This run uses the ASAP7 PDK with modified .lib files. The gates' delay, capacitance and power values were changed, so the results differ from those of the original ASAP7. The other PDK files (.lef, .gds, wire RC) are unchanged.

==> config.mk <==
export PLATFORM = asap7
export DESIGN_NAME = alu_seq_muldiv
export DESIGN_NICKNAME = d
export VERILOG_FILES = /design/src/rtl/alu_seq_muldiv.sv
export SDC_FILE = /design/constraint.sdc
export NUM_CORES = 1
export LEC_CHECK = 0
export ABC_CLOCK_PERIOD_IN_PS = 3840
export BUFFER_PORTS_ARGS = -buffer_cell BUFx2_ASAP7_75t_R
export CAP_MARGIN = 20
export CELL_PAD_IN_SITES_DETAIL_PLACEMENT = 1
export CELL_PAD_IN_SITES_GLOBAL_PLACEMENT = 1
export CORE_MARGIN = 1.2
export CORE_UTILIZATION = 54
export CORNER = WC
export CTS_CLUSTER_SIZE = 16
export DETAILED_ROUTE_END_ITERATION = 10
export PLACE_DENSITY = 0.91
export SLEW_MARGIN = 5
export SYNTH_ARGS = -nofsm -noshare
export SYNTH_HDL_FRONTEND = slang
export SYNTH_SLANG_ARGS = --single-unit
export WC_NLDM_LIB_FILES = /design/modified/asap7sc7p5t_AO_RVT_SS_nldm_211120.lib /design/modified/asap7sc7p5t_INVBUF_RVT_SS_nldm_220122.lib /design/modified/asap7sc7p5t_OA_RVT_SS_nldm_211120.lib /design/modified/asap7sc7p5t_SIMPLE_RVT_SS_nldm_211120.lib /design/modified/asap7sc7p5t_SEQ_RVT_SS_nldm_220123.lib
==> constraint.sdc <==
# times in ps, capacitances in fF
create_clock -name clk -period 3840 [get_ports clk]
set_input_delay 384 -clock clk [delete_from_list [all_inputs] [get_ports clk]]
set_output_delay 384 -clock clk [all_outputs]
set_load 2 [all_outputs]
==> src/rtl/alu_seq_muldiv.sv <==
// Registered EX-stage ALU: single-cycle ops plus an iterative shift-add multiply writing HI/LO.
// Defining ALU_DIV_EN adds DIV/DIVU as an iterative restoring divide through the same FSM.
module alu_seq_muldiv #(
  parameter int DATA_W  = 32,
  parameter int SHAMT_W = 5
) (
  input  logic               clk,
  input  logic               rst,
  input  logic               in_valid,
  output logic               in_ready,
  input  logic [5:0]         op_sel,
  input  logic [SHAMT_W-1:0] shamt,
  input  logic [DATA_W-1:0]  input1,
  input  logic [DATA_W-1:0]  input2,
  output logic               out_valid,
  input  logic               out_ready,
  output logic [DATA_W-1:0]  result,
  output logic               branch_taken,
  output logic [DATA_W-1:0]  hi,
  output logic [DATA_W-1:0]  lo,
  output logic               busy
);

  localparam logic [5:0] F_SLL   = 6'b000000;
  localparam logic [5:0] F_SRL   = 6'b000010;
  localparam logic [5:0] F_SRA   = 6'b000011;
  localparam logic [5:0] F_BLEZ  = 6'b000111;
  localparam logic [5:0] F_BGTZ  = 6'b001000;
  localparam logic [5:0] F_BEQ   = 6'b001001;
  localparam logic [5:0] F_BNE   = 6'b001010;
  localparam logic [5:0] F_BGEZ  = 6'b001011;
  localparam logic [5:0] F_BLTZ  = 6'b001100;
  localparam logic [5:0] F_MFHI  = 6'b010000;
  localparam logic [5:0] F_MFLO  = 6'b010010;
  localparam logic [5:0] F_MULT  = 6'b011000;
  localparam logic [5:0] F_MULTU = 6'b011001;
  localparam logic [5:0] F_DIV   = 6'b011010;
  localparam logic [5:0] F_DIVU  = 6'b011011;
  localparam logic [5:0] F_ADDU  = 6'b100001;
  localparam logic [5:0] F_SUBU  = 6'b100011;
  localparam logic [5:0] F_AND   = 6'b100100;
  localparam logic [5:0] F_OR    = 6'b100101;
  localparam logic [5:0] F_XOR   = 6'b100110;
  localparam logic [5:0] F_SLT   = 6'b101010;
  localparam logic [5:0] F_SLTU  = 6'b101011;

  typedef enum logic [1:0] {S_IDLE, S_MUL, S_DIV, S_DONE} state_t;

  state_t                state_q, state_d;
  logic [SHAMT_W-1:0]    cnt_q, cnt_d;
  logic [2*DATA_W-1:0]   acc_q, acc_d;
  logic [DATA_W-1:0]     opnd_q, opnd_d;
  logic                  neg_q, neg_d, rneg_q, rneg_d, is_div_q, is_div_d, dz_q, dz_d;
  logic [DATA_W-1:0]     result_q, result_d, hi_q, hi_d, lo_q, lo_d;
  logic                  bt_q, bt_d, ov_q, ov_d;

  logic [DATA_W-1:0]     alu_res;
  logic                  alu_bt;
  logic                  accept, op_signed, a_neg, b_neg;
  logic [DATA_W-1:0]     a_mag, b_mag;
  logic [DATA_W:0]       mul_sum;
  logic [2*DATA_W-1:0]   mul_step, div_step, prod;
  logic [2*DATA_W:0]     div_shl;
  logic [DATA_W:0]       div_diff;
  logic [DATA_W-1:0]     quo, rem, fin_hi, fin_lo;

  assign in_ready     = (state_q == S_IDLE) && (!ov_q || out_ready);
  assign accept       = in_valid && in_ready;
  assign busy         = (state_q == S_MUL) || (state_q == S_DIV);
  assign out_valid    = ov_q;
  assign result       = result_q;
  assign branch_taken = bt_q;
  assign hi           = hi_q;
  assign lo           = lo_q;

  always_comb begin
    alu_res = '0;
    alu_bt  = 1'b0;
    case (op_sel)
      F_ADDU: alu_res = input1 + input2;
      F_SUBU: alu_res = input1 - input2;
      F_AND:  alu_res = input1 & input2;
      F_OR:   alu_res = input1 | input2;
      F_XOR:  alu_res = input1 ^ input2;
      F_SLL:  alu_res = input2 << shamt;
      F_SRL:  alu_res = input2 >> shamt;
      F_SRA:  alu_res = $unsigned($signed(input2) >>> shamt);
      F_SLT:  alu_res = DATA_W'($signed(input1) < $signed(input2));
      F_SLTU: alu_res = DATA_W'(input1 < input2);
      F_BEQ:  alu_bt  = (input1 == input2);
      F_BNE:  alu_bt  = (input1 != input2);
      F_BGEZ: alu_bt  = !input1[DATA_W-1];
      F_BLTZ: alu_bt  = input1[DATA_W-1];
      F_BLEZ: alu_bt  = input1[DATA_W-1] || (input1 == '0);
      F_BGTZ: begin
        alu_bt  = !input1[DATA_W-1] && (input1 != '0);
        alu_res = input1;
      end
      F_MFHI: alu_res = hi_q;
      F_MFLO: alu_res = lo_q;
      default: ;
    endcase
  end

  // Iterative ops run on magnitudes; signs are re-applied when the op retires.
  assign op_signed = (op_sel == F_MULT) || (op_sel == F_DIV);
  assign a_neg     = op_signed && input1[DATA_W-1];
  assign b_neg     = op_signed && input2[DATA_W-1];
  assign a_mag     = a_neg ? -input1 : input1;
  assign b_mag     = b_neg ? -input2 : input2;

  // Multiply: acc = {partial product, remaining multiplier bits}.
  assign mul_sum  = {1'b0, acc_q[2*DATA_W-1:DATA_W]} + {1'b0, (acc_q[0] ? opnd_q : '0)};
  assign mul_step = {mul_sum, acc_q[DATA_W-1:1]};

  // Divide: acc = {remainder, dividend bits shifting into quotient}.
  assign div_shl  = {acc_q, 1'b0};
  assign div_diff = div_shl[2*DATA_W:DATA_W] - {1'b0, opnd_q};
  assign div_step = div_diff[DATA_W] ? div_shl[2*DATA_W-1:0]
                                     : {div_diff[DATA_W-1:0], div_shl[DATA_W-1:1], 1'b1};

  assign prod = neg_q ? -acc_q : acc_q;
  assign quo  = acc_q[DATA_W-1:0];
  assign rem  = acc_q[2*DATA_W-1:DATA_W];

  always_comb begin
    if (is_div_q) begin
      fin_lo = dz_q ? '1 : (neg_q ? -quo : quo);
      fin_hi = rneg_q ? -rem : rem;
    end else begin
      fin_lo = prod[DATA_W-1:0];
      fin_hi = prod[2*DATA_W-1:DATA_W];
    end
  end

  always_comb begin
    state_d  = state_q;
    cnt_d    = cnt_q;
    acc_d    = acc_q;
    opnd_d   = opnd_q;
    neg_d    = neg_q;
    rneg_d   = rneg_q;
    is_div_d = is_div_q;
    dz_d     = dz_q;
    result_d = result_q;
    bt_d     = bt_q;
    hi_d     = hi_q;
    lo_d     = lo_q;
    ov_d     = ov_q;
    if (ov_q && out_ready) ov_d = 1'b0;
    case (state_q)
      S_IDLE: begin
        if (accept) begin
          case (op_sel)
            F_MULTU, F_MULT: begin
              acc_d    = {{DATA_W{1'b0}}, b_mag};
              opnd_d   = a_mag;
              neg_d    = a_neg ^ b_neg;
              rneg_d   = 1'b0;
              is_div_d = 1'b0;
              dz_d     = 1'b0;
              cnt_d    = '0;
              state_d  = S_MUL;
            end
`ifdef ALU_DIV_EN
            F_DIVU, F_DIV: begin
              acc_d    = {{DATA_W{1'b0}}, a_mag};
              opnd_d   = b_mag;
              neg_d    = a_neg ^ b_neg;
              rneg_d   = a_neg;
              is_div_d = 1'b1;
              dz_d     = (input2 == '0);
              cnt_d    = '0;
              state_d  = S_DIV;
            end
`endif
            default: begin
              result_d = alu_res;
              bt_d     = alu_bt;
              ov_d     = 1'b1;
            end
          endcase
        end
      end
      S_MUL, S_DIV: begin
        acc_d = (state_q == S_DIV) ? div_step : mul_step;
        cnt_d = cnt_q + 1'b1;
        if (cnt_q == SHAMT_W'(DATA_W-1)) state_d = S_DONE;
      end
      S_DONE: begin
        hi_d     = fin_hi;
        lo_d     = fin_lo;
        result_d = fin_lo;
        bt_d     = 1'b0;
        ov_d     = 1'b1;
        state_d  = S_IDLE;
      end
      default: state_d = S_IDLE;
    endcase
  end

  always_ff @(posedge clk or posedge rst) begin
    if (rst) begin
      state_q  <= S_IDLE;
      cnt_q    <= '0;
      acc_q    <= '0;
      opnd_q   <= '0;
      neg_q    <= 1'b0;
      rneg_q   <= 1'b0;
      is_div_q <= 1'b0;
      dz_q     <= 1'b0;
      result_q <= '0;
      bt_q     <= 1'b0;
      hi_q     <= '0;
      lo_q     <= '0;
      ov_q     <= 1'b0;
    end else begin
      state_q  <= state_d;
      cnt_q    <= cnt_d;
      acc_q    <= acc_d;
      opnd_q   <= opnd_d;
      neg_q    <= neg_d;
      rneg_q   <= rneg_d;
      is_div_q <= is_div_d;
      dz_q     <= dz_d;
      result_q <= result_d;
      bt_q     <= bt_d;
      hi_q     <= hi_d;
      lo_q     <= lo_d;
      ov_q     <= ov_d;
    end
  end

endmodule

==> asap7_excerpts/config.mk <==
# Some lines of asap7/config.mk
# A value set with ?= is a default, which the design's own settings replace.
export DONT_USE_CELLS          = *x1p*_ASAP7* *xp*_ASAP7*
export DONT_USE_CELLS          += SDF* ICG*
export MIN_ROUTING_LAYER       ?= M2
export MIN_CLK_ROUTING_LAYER   ?= M4
export MAX_ROUTING_LAYER       ?= M7
==> asap7_excerpts/tech.lef <==
# Some lines of asap7/lef/asap7_tech_1x_201209.lef
LAYER M2
  TYPE ROUTING ;
  DIRECTION HORIZONTAL ;
  WIDTH 0.018 ;
  PITCH 0.045 0.036 ;
END M2
LAYER M3
  TYPE ROUTING ;
  DIRECTION VERTICAL ;
  PITCH 0.036 ;
  WIDTH 0.018 ;
END M3
LAYER M4
  TYPE ROUTING ;
  DIRECTION HORIZONTAL ;
  PITCH 0.048 ;
  WIDTH 0.024 ;
END M4
LAYER M5
  TYPE ROUTING ;
  DIRECTION VERTICAL ;
  PITCH 0.048 ;
  WIDTH 0.024 ;
END M5
LAYER M6
  TYPE ROUTING ;
  DIRECTION HORIZONTAL ;
  PITCH 0.064 ;
  WIDTH 0.032 ;
END M6
LAYER M7
  TYPE ROUTING ;
  DIRECTION VERTICAL ;
  PITCH 0.064 ;
  WIDTH 0.032 ;
  TYPE ROUTING ;
  DIRECTION VERTICAL ;
END M7
# Some lines of asap7/lef/asap7sc7p5t_28_R_1x_220121a.lef
SITE asap7sc7p5t
  CLASS CORE ;
  SIZE 0.054 BY 0.270 ;
END asap7sc7p5t
==> asap7_excerpts/setRC.tcl <==
# Some lines of asap7/setRC.tcl
# kohm/um and fF/um, for estimates until the routed wires are extracted.
set_layer_rc -layer M2 -resistance 4.62311E-02 -capacitance 1.84542E-01
set_layer_rc -layer M3 -resistance 3.63251E-02 -capacitance 1.53955E-01
set_layer_rc -layer M4 -resistance 2.03083E-02 -capacitance 1.89434E-01
set_layer_rc -layer M5 -resistance 1.93005E-02 -capacitance 1.71593E-01
set_layer_rc -layer M6 -resistance 1.18619E-02 -capacitance 1.76146E-01
set_layer_rc -layer M7 -resistance 1.25311E-02 -capacitance 1.47030E-01
set_wire_rc -signal -resistance 3.23151E-02 -capacitance 1.73323E-01
set_wire_rc -clock -resistance 5.13971E-02 -capacitance 1.44549E-01
==> asap7_excerpts/modified/cells.lib <==
/* modified .lib: these are not the original PDK's values */
/* Excerpt of the modified library that the flow read. Cells: for some kinds of gate, the type with
   the most instances after synthesis of the first run. It also covers part of the worst setup path
   after layout of the first run. Some of that path's arcs have their delay table, with only the
   index points near the path's slews and loads. Where several tables fit an arc's edges, the
   slowest sets its delay; tables that set no delay on this path are left out. Further tables are
   examples, with their first few index points only. Units and nominal conditions, the same in each
   file, are given once. Everything else is left out. */
/* /design/modified/asap7sc7p5t_AO_RVT_SS_nldm_211120.lib (modified) */
library (asap7sc7p5t_AO_RVT_SS_nldm_211120) {
  delay_model : table_lookup;
  capacitive_load_unit (1,ff);
  leakage_power_unit : "1pW";
  time_unit : "1ps";
  voltage_unit : "1V";
  nom_voltage : 0.63;
  lu_table_template (delay_template_7x7_x1) {
    variable_1 : input_net_transition;
    variable_2 : total_output_net_capacitance;
  }
  power_lut_template (power_template_7x7_x1) {
    variable_1 : input_transition_time;
    variable_2 : total_output_net_capacitance;
  }
  cell (AO21x1_ASAP7_75t_R) {
    area : 0.08748;
    leakage_power () {
      value : 718.006;
    }
    pin (Y) {
      direction : output;
      function : "(A1 * A2) + (B)";
      timing () {
        related_pin : "A2";
        timing_sense : positive_unate;
        timing_type : combinational;
        cell_rise (delay_template_7x7_x1) {
          index_1 ("20, 40, 80");
          index_2 ("0.72, 1.44");
          values ( \
            "48.2204, 56.8131", \
            "57.421, 66.0932", \
            "69.8193, 78.6557" \
          );
        }
      }
      internal_power () {
        related_pin : "B";
        when : "(!A1 * !A2)";
        rise_power (power_template_7x7_x1) {
          index_1 ("5, 10, 20");
          index_2 ("0.72, 1.44");
          values ( \
            "0.0544945, 0.0562822", \
            "0.052916, 0.0547728", \
            "0.0500137, 0.0516566" \
          );
        }
      }
    }
    pin (A1) {
      direction : input;
      capacitance : 0.545376;
    }
    pin (A2) {
      direction : input;
      capacitance : 0.559947;
    }
    pin (B) {
      direction : input;
      capacitance : 0.560889;
    }
  }
}
/* /design/modified/asap7sc7p5t_INVBUF_RVT_SS_nldm_220122.lib (modified) */
library (asap7sc7p5t_INVBUF_RVT_SS_nldm_211120) {
  lu_table_template (delay_template_7x7_x1) {
    variable_1 : input_net_transition;
    variable_2 : total_output_net_capacitance;
  }
  cell (BUFx2_ASAP7_75t_R) {
    area : 0.0729;
    leakage_power () {
      value : 1131.54;
    }
    pin (Y) {
      direction : output;
      function : "A";
      timing () {
        related_pin : "A";
        timing_sense : positive_unate;
        timing_type : combinational;
        cell_rise (delay_template_7x7_x1) {
          index_1 ("5, 10");
          index_2 ("5.76, 11.52, 23.04");
          values ( \
            "44.0892, 65.0131, 106.418", \
            "46.1292, 67.1446, 108.46" \
          );
        }
      }
    }
    pin (A) {
      direction : input;
      capacitance : 0.683775;
    }
  }
  cell (INVx1_ASAP7_75t_R) {
    area : 0.04374;
    leakage_power () {
      value : 459.653;
    }
    pin (Y) {
      direction : output;
      function : "!A";
      timing () {
        related_pin : "A";
        timing_sense : negative_unate;
        timing_type : combinational;
        cell_rise (delay_template_7x7_x1) {
          index_1 ("80, 160, 320");
          index_2 ("1.44, 2.88");
          values ( \
            "49.3221, 68.3959", \
            "65.5696, 92.221", \
            "86.5887, 122.761" \
          );
        }
      }
    }
    pin (A) {
      direction : input;
      capacitance : 0.671369;
    }
  }
}
/* /design/modified/asap7sc7p5t_OA_RVT_SS_nldm_211120.lib (modified) */
library (asap7sc7p5t_OA_RVT_SS_nldm_211120) {
  lu_table_template (delay_template_7x7_x1) {
    variable_1 : input_net_transition;
    variable_2 : total_output_net_capacitance;
  }
  cell (OA211x2_ASAP7_75t_R) {
    area : 0.11664;
    pin (Y) {
      direction : output;
      function : "(A1 * B * C) + (A2 * B * C)";
      timing () {
        related_pin : "A1";
        timing_sense : positive_unate;
        timing_type : combinational;
        cell_rise (delay_template_7x7_x1) {
          index_1 ("20, 40, 80, 160, 320");
          index_2 ("2.88, 5.76, 11.52");
          values ( \
            "60.4006, 73.936, 98.1549", \
            "68.1953, 81.7229, 105.923", \
            "81.8255, 95.3844, 119.613", \
            "100.498, 114.284, 138.683", \
            "125.889, 140.058, 164.8" \
          );
        }
      }
    }
    pin (A1) {
      direction : input;
      capacitance : 0.484194;
    }
    pin (A2) {
      direction : input;
      capacitance : 0.515101;
    }
    pin (B) {
      direction : input;
      capacitance : 0.390488;
    }
    pin (C) {
      direction : input;
      capacitance : 0.401417;
    }
  }
  cell (OA21x2_ASAP7_75t_R) {
    area : 0.10206;
    leakage_power () {
      value : 1297.75;
    }
    pin (Y) {
      direction : output;
      function : "(A1 * B) + (A2 * B)";
    }
    pin (A1) {
      direction : input;
      capacitance : 0.548915;
    }
    pin (A2) {
      direction : input;
      capacitance : 0.580929;
    }
    pin (B) {
      direction : input;
      capacitance : 0.568821;
    }
  }
}
/* /design/modified/asap7sc7p5t_SIMPLE_RVT_SS_nldm_211120.lib (modified) */
library (asap7sc7p5t_SIMPLE_RVT_SS_nldm_211120) {
  lu_table_template (delay_template_7x7_x1) {
    variable_1 : input_net_transition;
    variable_2 : total_output_net_capacitance;
  }
  power_lut_template (power_template_7x7_x1) {
    variable_1 : input_transition_time;
    variable_2 : total_output_net_capacitance;
  }
  cell (AND2x2_ASAP7_75t_R) {
    area : 0.08748;
    leakage_power () {
      value : 1513.17;
    }
    pin (Y) {
      direction : output;
      function : "(A * B)";
    }
    pin (A) {
      direction : input;
      capacitance : 0.657819;
    }
    pin (B) {
      direction : input;
      capacitance : 0.72087;
    }
  }
  cell (AND4x1_ASAP7_75t_R) {
    area : 0.10206;
    pin (Y) {
      direction : output;
      function : "(A * B * C * D)";
      timing () {
        related_pin : "A";
        timing_sense : positive_unate;
        timing_type : combinational;
        cell_rise (delay_template_7x7_x1) {
          index_1 ("20, 40, 80");
          index_2 ("0.72, 1.44, 2.88");
          values ( \
            "58.3183, 67.2192, 82.2722", \
            "66.2739, 75.0733, 89.9764", \
            "79.6039, 88.6989, 103.962" \
          );
        }
      }
    }
    pin (A) {
      direction : input;
      capacitance : 0.813;
    }
    pin (B) {
      direction : input;
      capacitance : 0.751083;
    }
    pin (C) {
      direction : input;
      capacitance : 0.745744;
    }
    pin (D) {
      direction : input;
      capacitance : 0.773927;
    }
  }
  cell (FAx1_ASAP7_75t_R) {
    area : 0.20412;
    pin (CON) {
      direction : output;
      function : "(!A * !B) + (!A * !CI) + (!B * !CI)";
      timing () {
        related_pin : "CI";
        timing_sense : negative_unate;
        timing_type : combinational;
        when : "(A * !B)";
        cell_fall (delay_template_7x7_x1) {
          index_1 ("20, 40, 80, 160");
          index_2 ("0.72, 1.44, 2.88");
          values ( \
            "43.0446, 54.2644, 76.5849", \
            "54.8062, 66.1872, 87.9887", \
            "72.4624, 87.2967, 112.571", \
            "95.6526, 116.743, 150.395" \
          );
        }
      }
    }
    pin (SN) {
      direction : output;
      function : "(A * B * !CI) + (A * !B * CI) + (!A * B * CI) + (!A * !B * !CI)";
    }
    pin (A) {
      direction : input;
      capacitance : 1.76549;
    }
    pin (B) {
      direction : input;
      capacitance : 1.93176;
    }
    pin (CI) {
      direction : input;
      capacitance : 1.46591;
    }
  }
  cell (MAJx2_ASAP7_75t_R) {
    area : 0.13122;
    leakage_power () {
      value : 1345.33;
    }
    pin (Y) {
      direction : output;
      function : "(A * B) + (A * C) + (B * C)";
    }
    pin (A) {
      direction : input;
      capacitance : 0.583674;
    }
    pin (B) {
      direction : input;
      capacitance : 1.09854;
    }
    pin (C) {
      direction : input;
      capacitance : 0.926752;
    }
  }
  cell (NAND2x1_ASAP7_75t_R) {
    area : 0.08748;
    leakage_power () {
      value : 509.95;
    }
    pin (Y) {
      direction : output;
      function : "(!A) + (!B)";
      timing () {
        related_pin : "A";
        timing_sense : negative_unate;
        timing_type : combinational;
        cell_rise (delay_template_7x7_x1) {
          index_1 ("20, 40");
          index_2 ("0.72, 1.44, 2.88");
          values ( \
            "38.8154, 47.9807, 65.9559", \
            "51.6603, 62.1569, 80.4442" \
          );
        }
      }
    }
    pin (A) {
      direction : input;
      capacitance : 1.09138;
    }
    pin (B) {
      direction : input;
      capacitance : 1.09084;
    }
  }
  cell (NOR2x1_ASAP7_75t_R) {
    area : 0.08748;
    leakage_power () {
      value : 960.296;
    }
    pin (Y) {
      direction : output;
      function : "(!A * !B)";
      timing () {
        related_pin : "A";
        timing_sense : negative_unate;
        timing_type : combinational;
        cell_rise (delay_template_7x7_x1) {
          index_1 ("5, 10, 20");
          index_2 ("0.72, 1.44");
          values ( \
            "16.7336, 22.3138", \
            "18.6922, 24.3137", \
            "22.0826, 27.7462" \
          );
        }
      }
    }
    pin (A) {
      direction : input;
      capacitance : 1.40091;
    }
    pin (B) {
      direction : input;
      capacitance : 1.42392;
    }
  }
  cell (OR3x1_ASAP7_75t_R) {
    area : 0.08748;
    leakage_power () {
      value : 456.661;
    }
    pin (Y) {
      direction : output;
      function : "(A) + (B) + (C)";
      timing () {
        related_pin : "A";
        timing_sense : positive_unate;
        timing_type : combinational;
        cell_rise (delay_template_7x7_x1) {
          index_1 ("5, 10, 20");
          index_2 ("0.72, 1.44, 2.88");
          values ( \
            "19.2508, 24.1277, 33.4729", \
            "20.996, 25.8969, 35.2861", \
            "24.4764, 29.3513, 38.6338" \
          );
        }
      }
    }
    pin (A) {
      direction : input;
      capacitance : 0.609589;
    }
    pin (B) {
      direction : input;
      capacitance : 0.567102;
    }
    pin (C) {
      direction : input;
      capacitance : 0.567681;
    }
  }
  cell (TIEHIx1_ASAP7_75t_R) {
    area : 0.04374;
    leakage_power () {
      value : 0.857675;
    }
    pin (H) {
      direction : output;
      function : "1";
    }
  }
  cell (XNOR2x2_ASAP7_75t_R) {
    area : 0.16038;
    leakage_power () {
      value : 2033.58;
    }
    pin (Y) {
      direction : output;
      function : "(A * B) + (!A * !B)";
      timing () {
        related_pin : "A";
        timing_sense : positive_unate;
        timing_type : combinational;
        when : "B";
        cell_rise (delay_template_7x7_x1) {
          index_1 ("5, 10, 20");
          index_2 ("1.44, 2.88");
          values ( \
            "32.2259, 38.1732", \
            "33.5633, 39.5127", \
            "36.1992, 42.1377" \
          );
        }
      }
      internal_power () {
        related_pin : "B";
        when : "!A";
        rise_power (power_template_7x7_x1) {
          index_1 ("5, 10, 20");
          index_2 ("1.44, 2.88, 5.76");
          values ( \
            "0.383337, 0.388807, 0.394101", \
            "0.37983, 0.385184, 0.390498", \
            "0.376369, 0.381755, 0.387096" \
          );
        }
      }
    }
    pin (A) {
      direction : input;
      capacitance : 1.17285;
    }
    pin (B) {
      direction : input;
      capacitance : 1.11643;
    }
  }
}
/* /design/modified/asap7sc7p5t_SEQ_RVT_SS_nldm_220123.lib (modified) */
library (asap7sc7p5t_SEQ_RVT_SS_nldm_220123) {
  lu_table_template (delay_template_7x7) {
    variable_1 : input_net_transition;
    variable_2 : total_output_net_capacitance;
  }
  power_lut_template (passive_power_template_7x1) {
    variable_1 : input_transition_time;
  }
  cell (DFFASRHQNx1_ASAP7_75t_R) {
    area : 0.37908;
    leakage_power () {
      value : 2442.68;
    }
    pin (QN) {
      direction : output;
      function : "IQN";
      timing () {
        related_pin : "CLK";
        timing_sense : non_unate;
        timing_type : rising_edge;
        cell_rise (delay_template_7x7) {
          index_1 ("5, 10, 20");
          index_2 ("0.72, 1.44");
          values ( \
            "83.7063, 92.7315", \
            "85.7509, 94.7924", \
            "89.8783, 98.9284" \
          );
        }
      }
    }
    pin (CLK) {
      direction : input;
      capacitance : 0.564177;
      internal_power () {
        when : "(!D * !RESETN * !SETN * !QN)";
        rise_power (passive_power_template_7x1) {
          index_1 ("5, 10, 20");
          values ( \
            "0.233495, 0.231766, 0.229027" \
          );
        }
      }
    }
    pin (D) {
      direction : input;
      capacitance : 0.686154;
    }
    pin (RESETN) {
      direction : input;
      capacitance : 0.915233;
    }
    pin (SETN) {
      direction : input;
      capacitance : 1.33433;
    }
    ff (IQN,IQNN) {
      clear : "!SETN";
      clocked_on : "CLK";
      next_state : "!D";
      preset : "!RESETN";
    }
  }
}
Results with the modified .lib:
# The excerpt's cells in the synthesized netlist of the first run

Instances and area:

| library cell                  | count | total area (sq um) |
|---|---|---|
| AO21x1                        | 443   | 38.754 |
| AND2x2                        | 311   | 27.206 |
| INVx1                         | 281   | 12.291 |
| BUFx2                         | 277   | 20.193 |
| XNOR2x2                       | 228   | 36.567 |
| OA21x2                        | 214   | 21.841 |
| DFFASRHQNx1                   | 202   | 76.574 |
| NAND2x1                       | 198   | 17.321 |
| OA211x2                       | 180   | 20.995 |
| OR3x1                         | 157   | 13.734 |
| NOR2x1                        | 115   | 10.060 |
| MAJx2                         | 83    | 10.891 |
| AND4x1                        | 73    | 7.450 |
| FAx1                          | 5     | 1.021 |
| TIEHIx1                       | 1     | 0.044 |
| types not in the excerpt (40) | 926   | 117.952 |
| total                         | 3694  | 432.895 |

# Worst setup path after layout of the first run, arc by arc

With extracted wires. A load is pins plus wire; the timer also models wire resistance, so a delay can differ from the table's value at that load.

Path type: in2reg
Input arrival: 384.0 ps

Arcs:

| library cell | pins      | edges        | wire delay to the input (ps) | slew at the input (ps) | load capacitance (fF) | cell delay (ps) |
|---|---|---|---|---|---|---|
| BUFx2        | A to Y    | rise to rise | 0.0                          | 0.1                    | 12.43                 | 65.3 |
| INVx1        | A to Y    | rise to fall | 2.2                          | 109.5                  | 4.42                  | 82.6 |
| OA211x2      | C to Y    | fall to fall | 0.4                          | 98.7                   | 0.63                  | 105.9 |
| AO21x1       | B to Y    | fall to fall | 0.0                          | 26.7                   | 2.05                  | 73.3 |
| AO21x1       | A1 to Y   | fall to fall | 0.2                          | 51.5                   | 0.99                  | 73.0 |
| AOI221x1     | A1 to Y   | fall to rise | 0.1                          | 31.2                   | 4.38                  | 101.4 |
| OA211x2      | A1 to Y   | rise to rise | 1.3                          | 180.5                  | 4.54                  | 111.3 |
| OA211x2      | A1 to Y   | rise to rise | 1.1                          | 60.3                   | 4.00                  | 80.2 |
| MAJx2        | C to Y    | rise to rise | 0.4                          | 51.4                   | 0.99                  | 75.0 |
| MAJx2        | C to Y    | rise to rise | 0.1                          | 34.2                   | 1.98                  | 74.9 |
| FAx1         | CI to CON | rise to fall | 0.3                          | 46.5                   | 0.80                  | 59.0 |
| INVx1        | A to Y    | fall to rise | 0.0                          | 131.1                  | 1.56                  | 61.6 |
| AND4x1       | A to Y    | rise to rise | 0.3                          | 77.0                   | 1.20                  | 84.6 |
| AOI221x1     | C to Y    | rise to fall | 0.1                          | 42.3                   | 0.90                  | 46.7 |
| AND4x1       | D to Y    | fall to fall | 0.1                          | 97.8                   | 1.12                  | 69.1 |
| NAND2x1      | A to Y    | fall to rise | 0.1                          | 26.1                   | 0.68                  | 42.2 |
| AO21x1       | B to Y    | rise to rise | 0.1                          | 43.7                   | 0.64                  | 50.9 |
| AO21x1       | A2 to Y   | rise to rise | 0.0                          | 28.6                   | 0.84                  | 53.6 |

Data arrival time: 1701.4 ps
Required time: 3943.6 ps
Setup slack: 2242.2 ps

Results with the modified .lib:
==> results of run 1 <==
==> area by class of cell <==
| cell class | instances | area share [%] |
|---|---|---|
| inverters | 289 | 2.90 |
| clock inverters | 1 | 0.0227 |
| well taps | 261 | 1.69 |
| tie cells | 202 | 1.97 |
| repair buffers | 253 | 4.26 |
| multi-input cells | 2889 | 71.0 |
| clock buffers | 17 | 1.12 |
| flip-flops and latches | 202 | 17.0 |
==> final timing paths <==
path                       depth (start not counted)         to  slack (ps)
setup / recovery                                  18  result[0]        2242
hold / removal                                     1      lo[3]         113
setup reg to reg                                  11  acc_q[33]        2543
hold reg to reg                                    1      lo[3]         113
max in group asynchronous                          5  acc_q[32]        2912
min in group asynchronous                          2  out_valid         300
==> cells in the final DEF, fill, tap and decap left out, types with 15 or more instances in the layout <==
| cell type | instances |
|---|---|
| AND2x2 | 311 |
| AND3x1 | 145 |
| AND4x1 | 73 |
| AND5x1 | 18 |
| AO211x2 | 15 |
| AO21x1 | 442 |
| AO221x1 | 71 |
| AO222x2 | 15 |
| AO22x1 | 21 |
| AO32x1 | 48 |
| AOI211x1 | 15 |
| AOI21x1 | 72 |
| AOI22x1 | 25 |
| BUFx2 | 232 |
| DFFASRHQNx1 | 202 |
| INVx1 | 272 |
| MAJx2 | 83 |
| NAND2x1 | 198 |
| NOR2x1 | 115 |
| OA211x2 | 180 |
| OA21x2 | 214 |
| OA222x2 | 24 |
| OA22x2 | 24 |
| OAI21x1 | 98 |
| OAI22x1 | 33 |
| OR2x2 | 70 |
| OR3x1 | 157 |
| OR4x1 | 32 |
| TIEHIx1 | 202 |
| XNOR2x2 | 228 |
| XOR2x2 | 69 |
==> kinds of logic (layout without fill, tap and decap cells) <==
family	after synthesis	count (layout)	synth area share (%)
xor gates and xnor gates	297	297	11.0
other	1	202	0.0101
adders and majority gates	88	88	2.75
AOI/OAI and AO/OA	1338	1338	35.3
DFF	202	202	17.7
buffers and inverters	602	560	8.60
and+or+nand+nor	1166	1166	24.7
==> report_power, final <==
group	leakage, uW	internal [uW]	switching, uW
Sequential	0.286	81.3	38.8
Combinational	2.43	149	192
Clock	0.0665	19.4	22.6
Total	2.78	250	253
==> sequential cells by signal (all words and copies together), names as in the netlist <==
| register | flops |
|---|---|
| branch_taken | 1 |
| cnt_q | 5 |
| state_q | 2 |
| result | 32 |
| opnd_q | 32 |
| acc_q | 64 |
| neg_q | 1 |
| hi | 32 |
| lo | 32 |
| out_valid | 1 |
==> per-layer routing <==
metal	share of wire, %	global-route usage [%]	vias up
M7	0	0	-
M3	46	36.9	4492
M6	0.17	0.0928	0
M2	30	42.6	21748
M4	20	8.96	476
M5	4.3	4.58	16
M1	-	-	13385
==> through the flow <==
stage	utilization, %	power (uW)	setup slack [ps]
finish	56.7	506	2242
global route	56.7	517	2232
CTS	56.7	498	2277
detailed placement	56.0	457	2131
global placement	56.0	451	2140
floorplan	-	404	1680
==> summary.txt, run 1 <==
Top-Level Pins: 179
Clock skew: 20.5 ps
PwrDens: 1130 nW/um^2
Synth Warn #: 1
Final hold vios: 0
Most common cell in the netlist: AO21x1
Post-Syn Area: 433 sq um
TritonCTS clock tree: built
DP HPWL: 12200 um
Endpoint class of the critical path: register
Worst EP required: 3944 ps
Hold buffer count at cts: 0
Clk slew on worst S/H paths: 26 ps
Number of detailed-route iterations in the first pass: 5
DRT iter0 DRCs: 1293
Non-Filler Instances: 4114
Final setup TNS: 0 ps
Fin crit period: 1598 ps
Fin area: 449 sq um
Seq/Total Area, Yosys: 17.7%
DRT M2 WL: 4620 um
Setup violations, final: 0
Flip-flop and latch area: 76.6 sq um
Static leakage: 2.78 uW
Max-Cap Viols: 0
I/O Buffers: 178
First-pass GRT wire length: 21800 um
Count of cell types in the netlist: 55
Starting Density: 54.6%
WL final: 15600 um
Min-Delay Path Class: register to register
Vias in the first global route: 33857
Die area: 943 sq um
Critical path's largest stage delay: 111 ps
RSZ-0062 raised after global routing: false
CP Launch Type: input pin
Multi-input logic area: 319 sq um
Hold Path Origin: lo[3]
Area post-placement: 444 sq um
CP bufs+invs: 3
Layout area overhead: 3.81%
Peak supply drop: 509 uV
Pin count of the biggest net entering global routing: 72
# rows: 104
Cells after Synth: 3694
H-tree levels: 1
Cell Chain, Critical Path: BUFx2 > INVx1 > OA211x2 > AO21x1 > AO21x1 > AOI221x1 > OA211x2 > OA211x2 > MAJx2 > MAJx2 > FAx1 > INVx1 > AND4x1 > AOI221x1 > AND4x1 > NAND2x1 > AO21x1 > AO21x1
Clock buffer depth: 3
Worst-Skew Late Latency: 153 ps
Worst EP arrival: 1701 ps
Status: finished clean
Cell mode on critical path: AO21x1
Post-synth top flop: DFFASRHQNx1
Actual slew at the worst max-slew pin: 301 ps
Width of the die: 30.7 um
Num CTS Buffers: 16
Die H: 30.7 um
Core area: 793 sq um
Avg WL per Cell: 3.79 um
Reg2reg start: acc_q[47]
Clock Sink Count: 202
Commonest cells post-synth: AO21x1, AND2x2, INVx1, BUFx2, XNOR2x2
FILL cells: 6090
Nets: 3937
Final GP Congestion: 0.684
Residual DRC: 0
#FFs+latches synth: 202
Setup Fix Bufs, Post-CTS: 0
WL M4: 3150 um
Crit path max-delay cell type: OA211x2
Family with the most delay on the worst path: compound AO/OA/AOI/OAI gates
Asr flop ratio synth: 100%
Post-CTS sizing: 0
M3 wire length: 7130 um
Clock root cell: BUFx8
Synth top area cells: DFFASRHQNx1, AO21x1, XNOR2x2
Setup crit start: input2[5]
Max-slew headroom: 6.06%
Global Route Usage Sum: 19.0%
Syn Area/Cell: 0.117 sq um
# diodes: 0
Vias: 40117
Synth top area share: 17.7%
CP Max Fanout: 13
Worst hold slack: 113 ps
Total gr overflow: 0
Mean number of vias per cell: 9.75
Final ANT Viol Nets: 0
Area leader, netlist: DFFASRHQNx1
Tcrit/Tclk final: 41.6%
Pins Over Slew Limit: 0
Share of cells above drive strength 1: 40.5%
Placed Instances: 4096
F_max: 0.626 GHz
WS Path Type: input pin to register
Note: power is estimated with default switching activity, not from simulation.
==> inputs of run 2 (changes only) <==
--- a/config.mk
+++ b/config.mk
@@ -5,17 +5,17 @@
 export SDC_FILE = /design/constraint.sdc
 export NUM_CORES = 1
 export LEC_CHECK = 0
-export ABC_CLOCK_PERIOD_IN_PS = 3840
+export ABC_CLOCK_PERIOD_IN_PS = 1550
 export BUFFER_PORTS_ARGS = -buffer_cell BUFx2_ASAP7_75t_R
 export CAP_MARGIN = 20
 export CELL_PAD_IN_SITES_DETAIL_PLACEMENT = 1
 export CELL_PAD_IN_SITES_GLOBAL_PLACEMENT = 1
 export CORE_MARGIN = 1.2
-export CORE_UTILIZATION = 54
+export CORE_UTILIZATION = 50
 export CORNER = WC
 export CTS_CLUSTER_SIZE = 16
 export DETAILED_ROUTE_END_ITERATION = 10
-export PLACE_DENSITY = 0.91
+export PLACE_DENSITY = 0.85
 export SLEW_MARGIN = 5
 export SYNTH_ARGS = -nofsm -noshare
 export SYNTH_HDL_FRONTEND = slang
==> constraint.sdc (replaced) <==
# times in ps, capacitances in fF
create_clock -name clk -period 1550 [get_ports clk]
set_input_delay 155 -clock clk [delete_from_list [all_inputs] [get_ports clk]]
set_output_delay 155 -clock clk [all_outputs]
set_load 2 [all_outputs]
Results with the modified .lib:
==> run 2 against run 1 <==
Effect of this change: the run now ends with slew limit unresolved; critical path depth is the same; combinational power grew 150%; global-route usage shrank 1.1 points; worst hold slack lost 80 ps; sequential power grew 150%; sequential share of layout area is essentially flat; first-iteration DRC count shrank 2.2%; largest power group unchanged; highest routed layer unchanged.
==> summary.txt, run 2 (same netlist as run 1, synthesis figures left out) <==
Place WS: 110 ps (-2021 ps)
TritonCTS clock tree: built
Post-CTS sizing: 0 (unchanged)
Pin count of the biggest net entering global routing: 90 (+25%)
WS Path Type: input pin to register
Commonest non-fill, non-tap cells in the layout: AO21x1, AND2x2, INVx1
Vias: 39749 (-0.92%)
Number of detailed-route iterations in the first pass: 7 (+2)
Min-Delay Path Class: input pin to register
Residual DRC: 0 (unchanged)
Endpoint class of the critical path: register
Area post-placement: 445 sq um (+0.26%)
Psw: 625 uW (+150%)
Hold buffer count at cts: 0 (unchanged)
Seq pwr share: 23.6% (-0.2 points)
Worst-Skew Late Latency: 152 ps (about the same)
Most used routing layer: M2
Avg WL per Cell: 3.82 um (+0.57%)
Final GP Congestion: 0.683 (-0.12%)
Pins Over Slew Limit: 20 (+20)
Fin crit period: 1324 ps
F_max: 0.755 GHz
I/O Buffers: 178 (unchanged)
Final hold vios: 0 (unchanged)
Crit path max-delay cell type: OA211x2
CP Launch Type: input pin
Vias in the first global route: 33473 (-1.1%)
Global Route Usage Sum: 17.9% (-1.1 points)
GR Util M4: 7.93% (-1.0 points)
Switching share of total power: 50.1% (+0.053 points)
Internal: 619 uW (+150%)
Layout area overhead: 4.08%
Worst EP arrival: 1425 ps (-276 ps)
Static leakage: 2.79 uW (+0.25%)
# diodes: 0 (unchanged)
Max-Cap Viols: 0 (unchanged)
# rows: 108 (+3.8%)
Total gr overflow: 0 (unchanged)
Family with the most delay on the worst path: compound AO/OA/AOI/OAI gates
Starting Density: 50.5% (-4.1 points)
First-pass GRT wire length: 22100 um (+1.1%)
Combinational share of power: 68.0% (about the same)
Max-slew headroom: -6.07% (-12 points)
Nets: 3947 (+0.25%)
Clock root cell: BUFx8
Top-Level Pins: 179 (unchanged)
Setup Fix Bufs, Post-CTS: 0 (unchanged)
Peak supply drop: 1180 uV (+130%)
Critical path's largest stage delay: 105 ps (-7 ps)
DP HPWL: 12400 um (+1.7%)
Cell mode on critical path: AO21x1
Final setup TNS: 0 ps (unchanged)
DRT iter0 DRCs: 1265 (-2.2%)
Num CTS Buffers: 16 (unchanged)
Clock Sink Count: 202 (unchanged)
Width of the die: 31.8 um (+3.6%)
Final worst slack: 226 ps (-2016 ps)
Failing checks: slew limit
FILL cells: 6298 (+3.4%)
Core area: 857 sq um (+8.0%)
Mean number of vias per cell: 9.62 (-1.4%)
Commonest non-fill, non-tap cell in the layout: AO21x1
Status: finished with violations
Clock buffer depth: 3 (unchanged)
Final ANT Viol Nets: 0 (unchanged)
H-tree levels: 1 (unchanged)
Fin area: 451 sq um (+0.26%)
Largest register FFs: 64 (unchanged)
Worst EP required: 1651 ps (-2292 ps)
Setup violations, final: 0 (unchanged)
Largest Register: acc_q
Cell Chain, Critical Path: BUFx2 > INVx1 > OA211x2 > AO21x1 > AO21x1 > AOI221x1 > OA211x2 > OA211x2 > MAJx2 > MAJx2 > FAx1 > INVx1 > AND4x1 > AOI221x1 > AND4x1 > NAND2x1 > AO21x1 > AO21x1
Share of cells above drive strength 1: 40.7% (+0.15 points)
RSZ-0062 raised after global routing: false
Actual slew at the worst max-slew pin: 339 ps (+38.8 ps)
Die area: 1010 sq um (+7.4%)
CP Max Fanout: 13 (unchanged)
PwrDens: 2770 nW/um^2 (+150%)
Tcrit/Tclk final: 85.4%
Die H: 31.8 um (+3.6%)
M2 Track Usage GR: 41.5% (-1.1 points)
CP bufs+invs: 3 (unchanged)
Clk slew on worst S/H paths: 25 ps (about the same)
Clock skew: 18.7 ps (-1.78 ps)
GR Util M3: 34.8% (-2.0 points)
Clock share of power: 8.3% (about the same)
WL final: 15800 um (+1.1%)
## run 2: layer usage
layer / wire, um / vias to the layer above
M1: - / 13405
M3: 7270 / 4031
M5: 504 / 8
M2: 5050 / 21964
M6: 9 / 0
M4: 2940 / 341
M7: 0 / -
## run 2: area by class of cell
cell class	instances	area, sq um	share of cell area [%]
tie	202	8.84	1.96
clock inverter	1	0.102	0.0227
tap	271	7.90	1.75
sequential	202	76.6	17.0
inverter	289	13.1	2.90
clock buffer	17	5.02	1.11
timing repair buffer	263	20.0	4.44
multi-input combinational	2889	319	70.8
## run 2: worst register-to-register path, stage delays in order, from the launching register on
cell and delay [ps]:
DFFASRHQNx1 194, INVx1 134, OA211x2 128, OA21x2 41, OR4x1 62, AO21x1 72
AO221x1 135, OR3x1 121, NAND2x1 165, AO21x1 95, AO222x2 72
## run 2: stage by stage
| step | power [uW] | util, % | cells | hold WS [ps] |
|---|---|---|---|---|
| finish | 1250 | 52.6 | 4134 | 33.0 |
| detailed placement | 1130 | 52.0 | 4116 | 108 |
| CTS | 1230 | 52.6 | 4134 | 29.2 |
| global placement | 1120 | 52.0 | 4112 | 107 |
| global route | 1280 | 52.6 | 4134 | 28.7 |
| floorplan | 995 | - | 3895 | 96.1 |
## run 2: final timing paths
check	start	end	slack (ps)	cells past startpoint
max in group asynchronous	rst	hi[12]	1040	4
worst max-delay path	input2[5]	result[0]	226	18
worst min-delay path	out_ready	out_valid	33	2
worst min register to register	lo[3]	lo[3]	109	1
min in group asynchronous	rst	out_valid	51	2
worst max register to register	acc_q[47]	acc_q[33]	291	10
## run 2: power groups by stage
stage	logic, uW	clock network, uW	registers [uW]
5_1_grt	875	107	298
3_3_place_gp	824	0	294
3_5_place_dp	833	0	295
6_report	848	104	295
2_1_floorplan	748	0	247
4_1_cts	836	103	292
==> inputs of run 3 (changes only) <==
--- a/config.mk
+++ b/config.mk
@@ -11,11 +11,12 @@
 export CELL_PAD_IN_SITES_DETAIL_PLACEMENT = 1
 export CELL_PAD_IN_SITES_GLOBAL_PLACEMENT = 1
 export CORE_MARGIN = 1.2
-export CORE_UTILIZATION = 50
+export CORE_UTILIZATION = 25
 export CORNER = WC
 export CTS_CLUSTER_SIZE = 16
 export DETAILED_ROUTE_END_ITERATION = 10
-export PLACE_DENSITY = 0.85
+export PLACE_DENSITY = 0.5
+export REMOVE_ABC_BUFFERS = 1
 export SLEW_MARGIN = 5
 export SYNTH_ARGS = -nofsm -noshare
 export SYNTH_HDL_FRONTEND = slang
Results with the modified .lib:
==> run 3 against run 2 <==
Effect of this change: the run now ends clean; non-clock buffer count rose by 32; first-iteration DRC count decreased by 18%; combinational power is 2% higher; global-route usage is 6.7 points lower; total power is 1.6% higher; maximum frequency shrank 0.99%; sequential cell count is the same; wire length is 22% higher.
==> summary.txt, run 3 (same netlist as run 1, synthesis figures left out) <==
Hold buffer count at cts: 0 (unchanged)
Clock skew: 22.9 ps (+4.16 ps)
Vias: 40338 (+1.5%)
CP Max Fanout: 10 (-3)
Layout area overhead: 5.61%
Worst EP required: 1661 ps (+9 ps)
Status: finished clean
Mean number of vias per cell: 9.43 (-2.0%)
M3 wire length: 8960 um (+23%)
Non-Filler Instances: 4279 (+3.5%)
Width of the die: 44.0 um (+38%)
Setup violations, final: 0 (unchanged)
Final hold vios: 0 (unchanged)
Number of detailed-route iterations in the first pass: 4 (-3)
Clk slew on worst S/H paths: 26 ps (about the same)
RSZ-0062 raised after global routing: false
I/O Buffers: 178 (unchanged)
Die area: 1940 sq um (+91%)
Flip-flop and latch area: 76.6 sq um (unchanged)
Largest Register: acc_q
Total gr overflow: 0 (unchanged)
Max-slew headroom: 7.16% (+13 points)
Endpoint class of the critical path: register
Tcrit/Tclk final: 86.3% (+0.85 points)
DRT M2 WL: 8110 um (+61%)
Clock Sink Count: 202 (unchanged)
Min-Delay Path Class: input pin to register
Final setup TNS: 0 ps (unchanged)
Post-CTS sizing: 0 (unchanged)
Residual DRC: 0 (unchanged)
Commonest non-fill, non-tap cell in the layout: AO21x1
F_max: 0.748 GHz (-0.99%)
Starting Density: 25.2% (-25 points)
Area post-placement: 451 sq um (+1.3%)
Clock buffer depth: 3 (unchanged)
Fin crit period: 1337 ps (+13.2 ps)
Static leakage: 2.83 uW (+1.6%)
# diodes: 0 (unchanged)
WS Path Type: input pin to register
Peak supply drop: 1080 uV (-8.6%)
TritonCTS clock tree: built
Clock root cell: BUFx8
FILL cells: 9387 (+49%)
Final GP Congestion: 0.641 (-6.1%)
Commonest non-fill, non-tap cells in the layout: AO21x1, AND2x2, INVx1
DP HPWL: 15500 um (+25%)
H-tree levels: 1 (unchanged)
Share of cells above drive strength 1: 41.2% (+0.50 points)
Actual slew at the worst max-slew pin: 297 ps (-42.3 ps)
PwrDens: 2770 nW/um^2 (+0.15%)
Final ANT Viol Nets: 0 (unchanged)
Largest register FFs: 64 (unchanged)
Global Route Usage Sum: 11.2% (-6.7 points)
Worst EP arrival: 1448 ps (+23 ps)
Fin area: 457 sq um (+1.5%)
Placed Instances: 4259 (+3.5%)
Max-Cap Viols: 0 (unchanged)
Pin count of the biggest net entering global routing: 79 (-12%)
Avg WL per Cell: 4.49 um (+18%)
DRT iter0 DRCs: 1039 (-18%)
Worst-Skew Late Latency: 163 ps (+11 ps)
WL M4: 1940 um (-34%)
Multi-input logic area: 319 sq um (unchanged)
Setup Fix Bufs, Post-CTS: 0 (unchanged)
Core area: 1720 sq um (+100%)
WL final: 19200 um (+22%)
Final core utilization: 26.7% (-26 points)
Top-Level Pins: 179 (unchanged)
# rows: 153 (+42%)
Nets: 3979 (+0.81%)
Pins Over Slew Limit: 0 (-100%)
CP Launch Type: input pin
Worst hold slack: 18.3 ps (-14.7 ps)
Num CTS Buffers: 16 (unchanged)
First-pass GRT wire length: 25600 um (+16%)
Vias in the first global route: 32721 (-2.2%)
Die H: 44.0 um (+38%)
run 3: power by group:
part           switching, uW  internal [uW]  leakage (uW)  total (uW)
clock                   59.0           48.0        0.0680         107
combinational            489            372          2.48         864
sequential              94.7            201         0.286         296
total                    643            621          2.83        1270
run 3: layout make-up:
type                            instances  share of cell area, %
Tap cell                              383                   2.44
Tie cell                              202                   1.93
Sequential cell                       202                   16.7
Inverter                              289                   2.86
Multi-Input combinational cell       2889                   69.8
Clock buffer                           17                   1.08
Timing Repair Buffer                  295                   5.04
Clock inverter                          2                 0.0989
run 3: critical path, cell delays in order:
cell	delay [ps]
BUFx2	57
INVx1	66
AND2x2	70
MAJx2	87
AO21x1	72
AOI221x1	109
OA211x2	118
OA211x2	81
MAJx2	74
MAJx2	72
FAx1	60
INVx1	43
AND4x1	96
AOI221x1	60
AND4x1	69
NAND2x1	44
AO21x1	51
AO21x1	52
run 3: stage by stage:
step | power (uW) | setup slack [ps]
CTS | 1270 | 252
detailed placement | 1160 | 92.8
floorplan | 969 | -562
finish | 1270 | 213
global placement | 1160 | 91.8
global route | 1310 | 205
run 3: worst paths after layout:
check / endpoint / cells past startpoint / startpoint / slack, ps
max in group asynchronous: lo[7] / 4 / rst / 1043
min reg2reg: branch_taken / 1 / branch_taken / 105
max: result[0] / 18 / input2[11] / 213
min: out_valid / 2 / out_ready / 18
max reg2reg: acc_q[60] / 12 / acc_q[0] / 249
min in group asynchronous: hi[27] / 2 / rst / 62
run 3: layer usage:
layer / part of all wire [%] / vias up / track usage [%]
M1: - / 13470 / -
M2: 42 / 24142 / 28.0
M3: 47 / 2536 / 22.1
M4: 10 / 184 / 3.69
M5: 1.0 / 4 / 0.692
M6: 0.0052 / 2 / 0
M7: 0 / - / 0
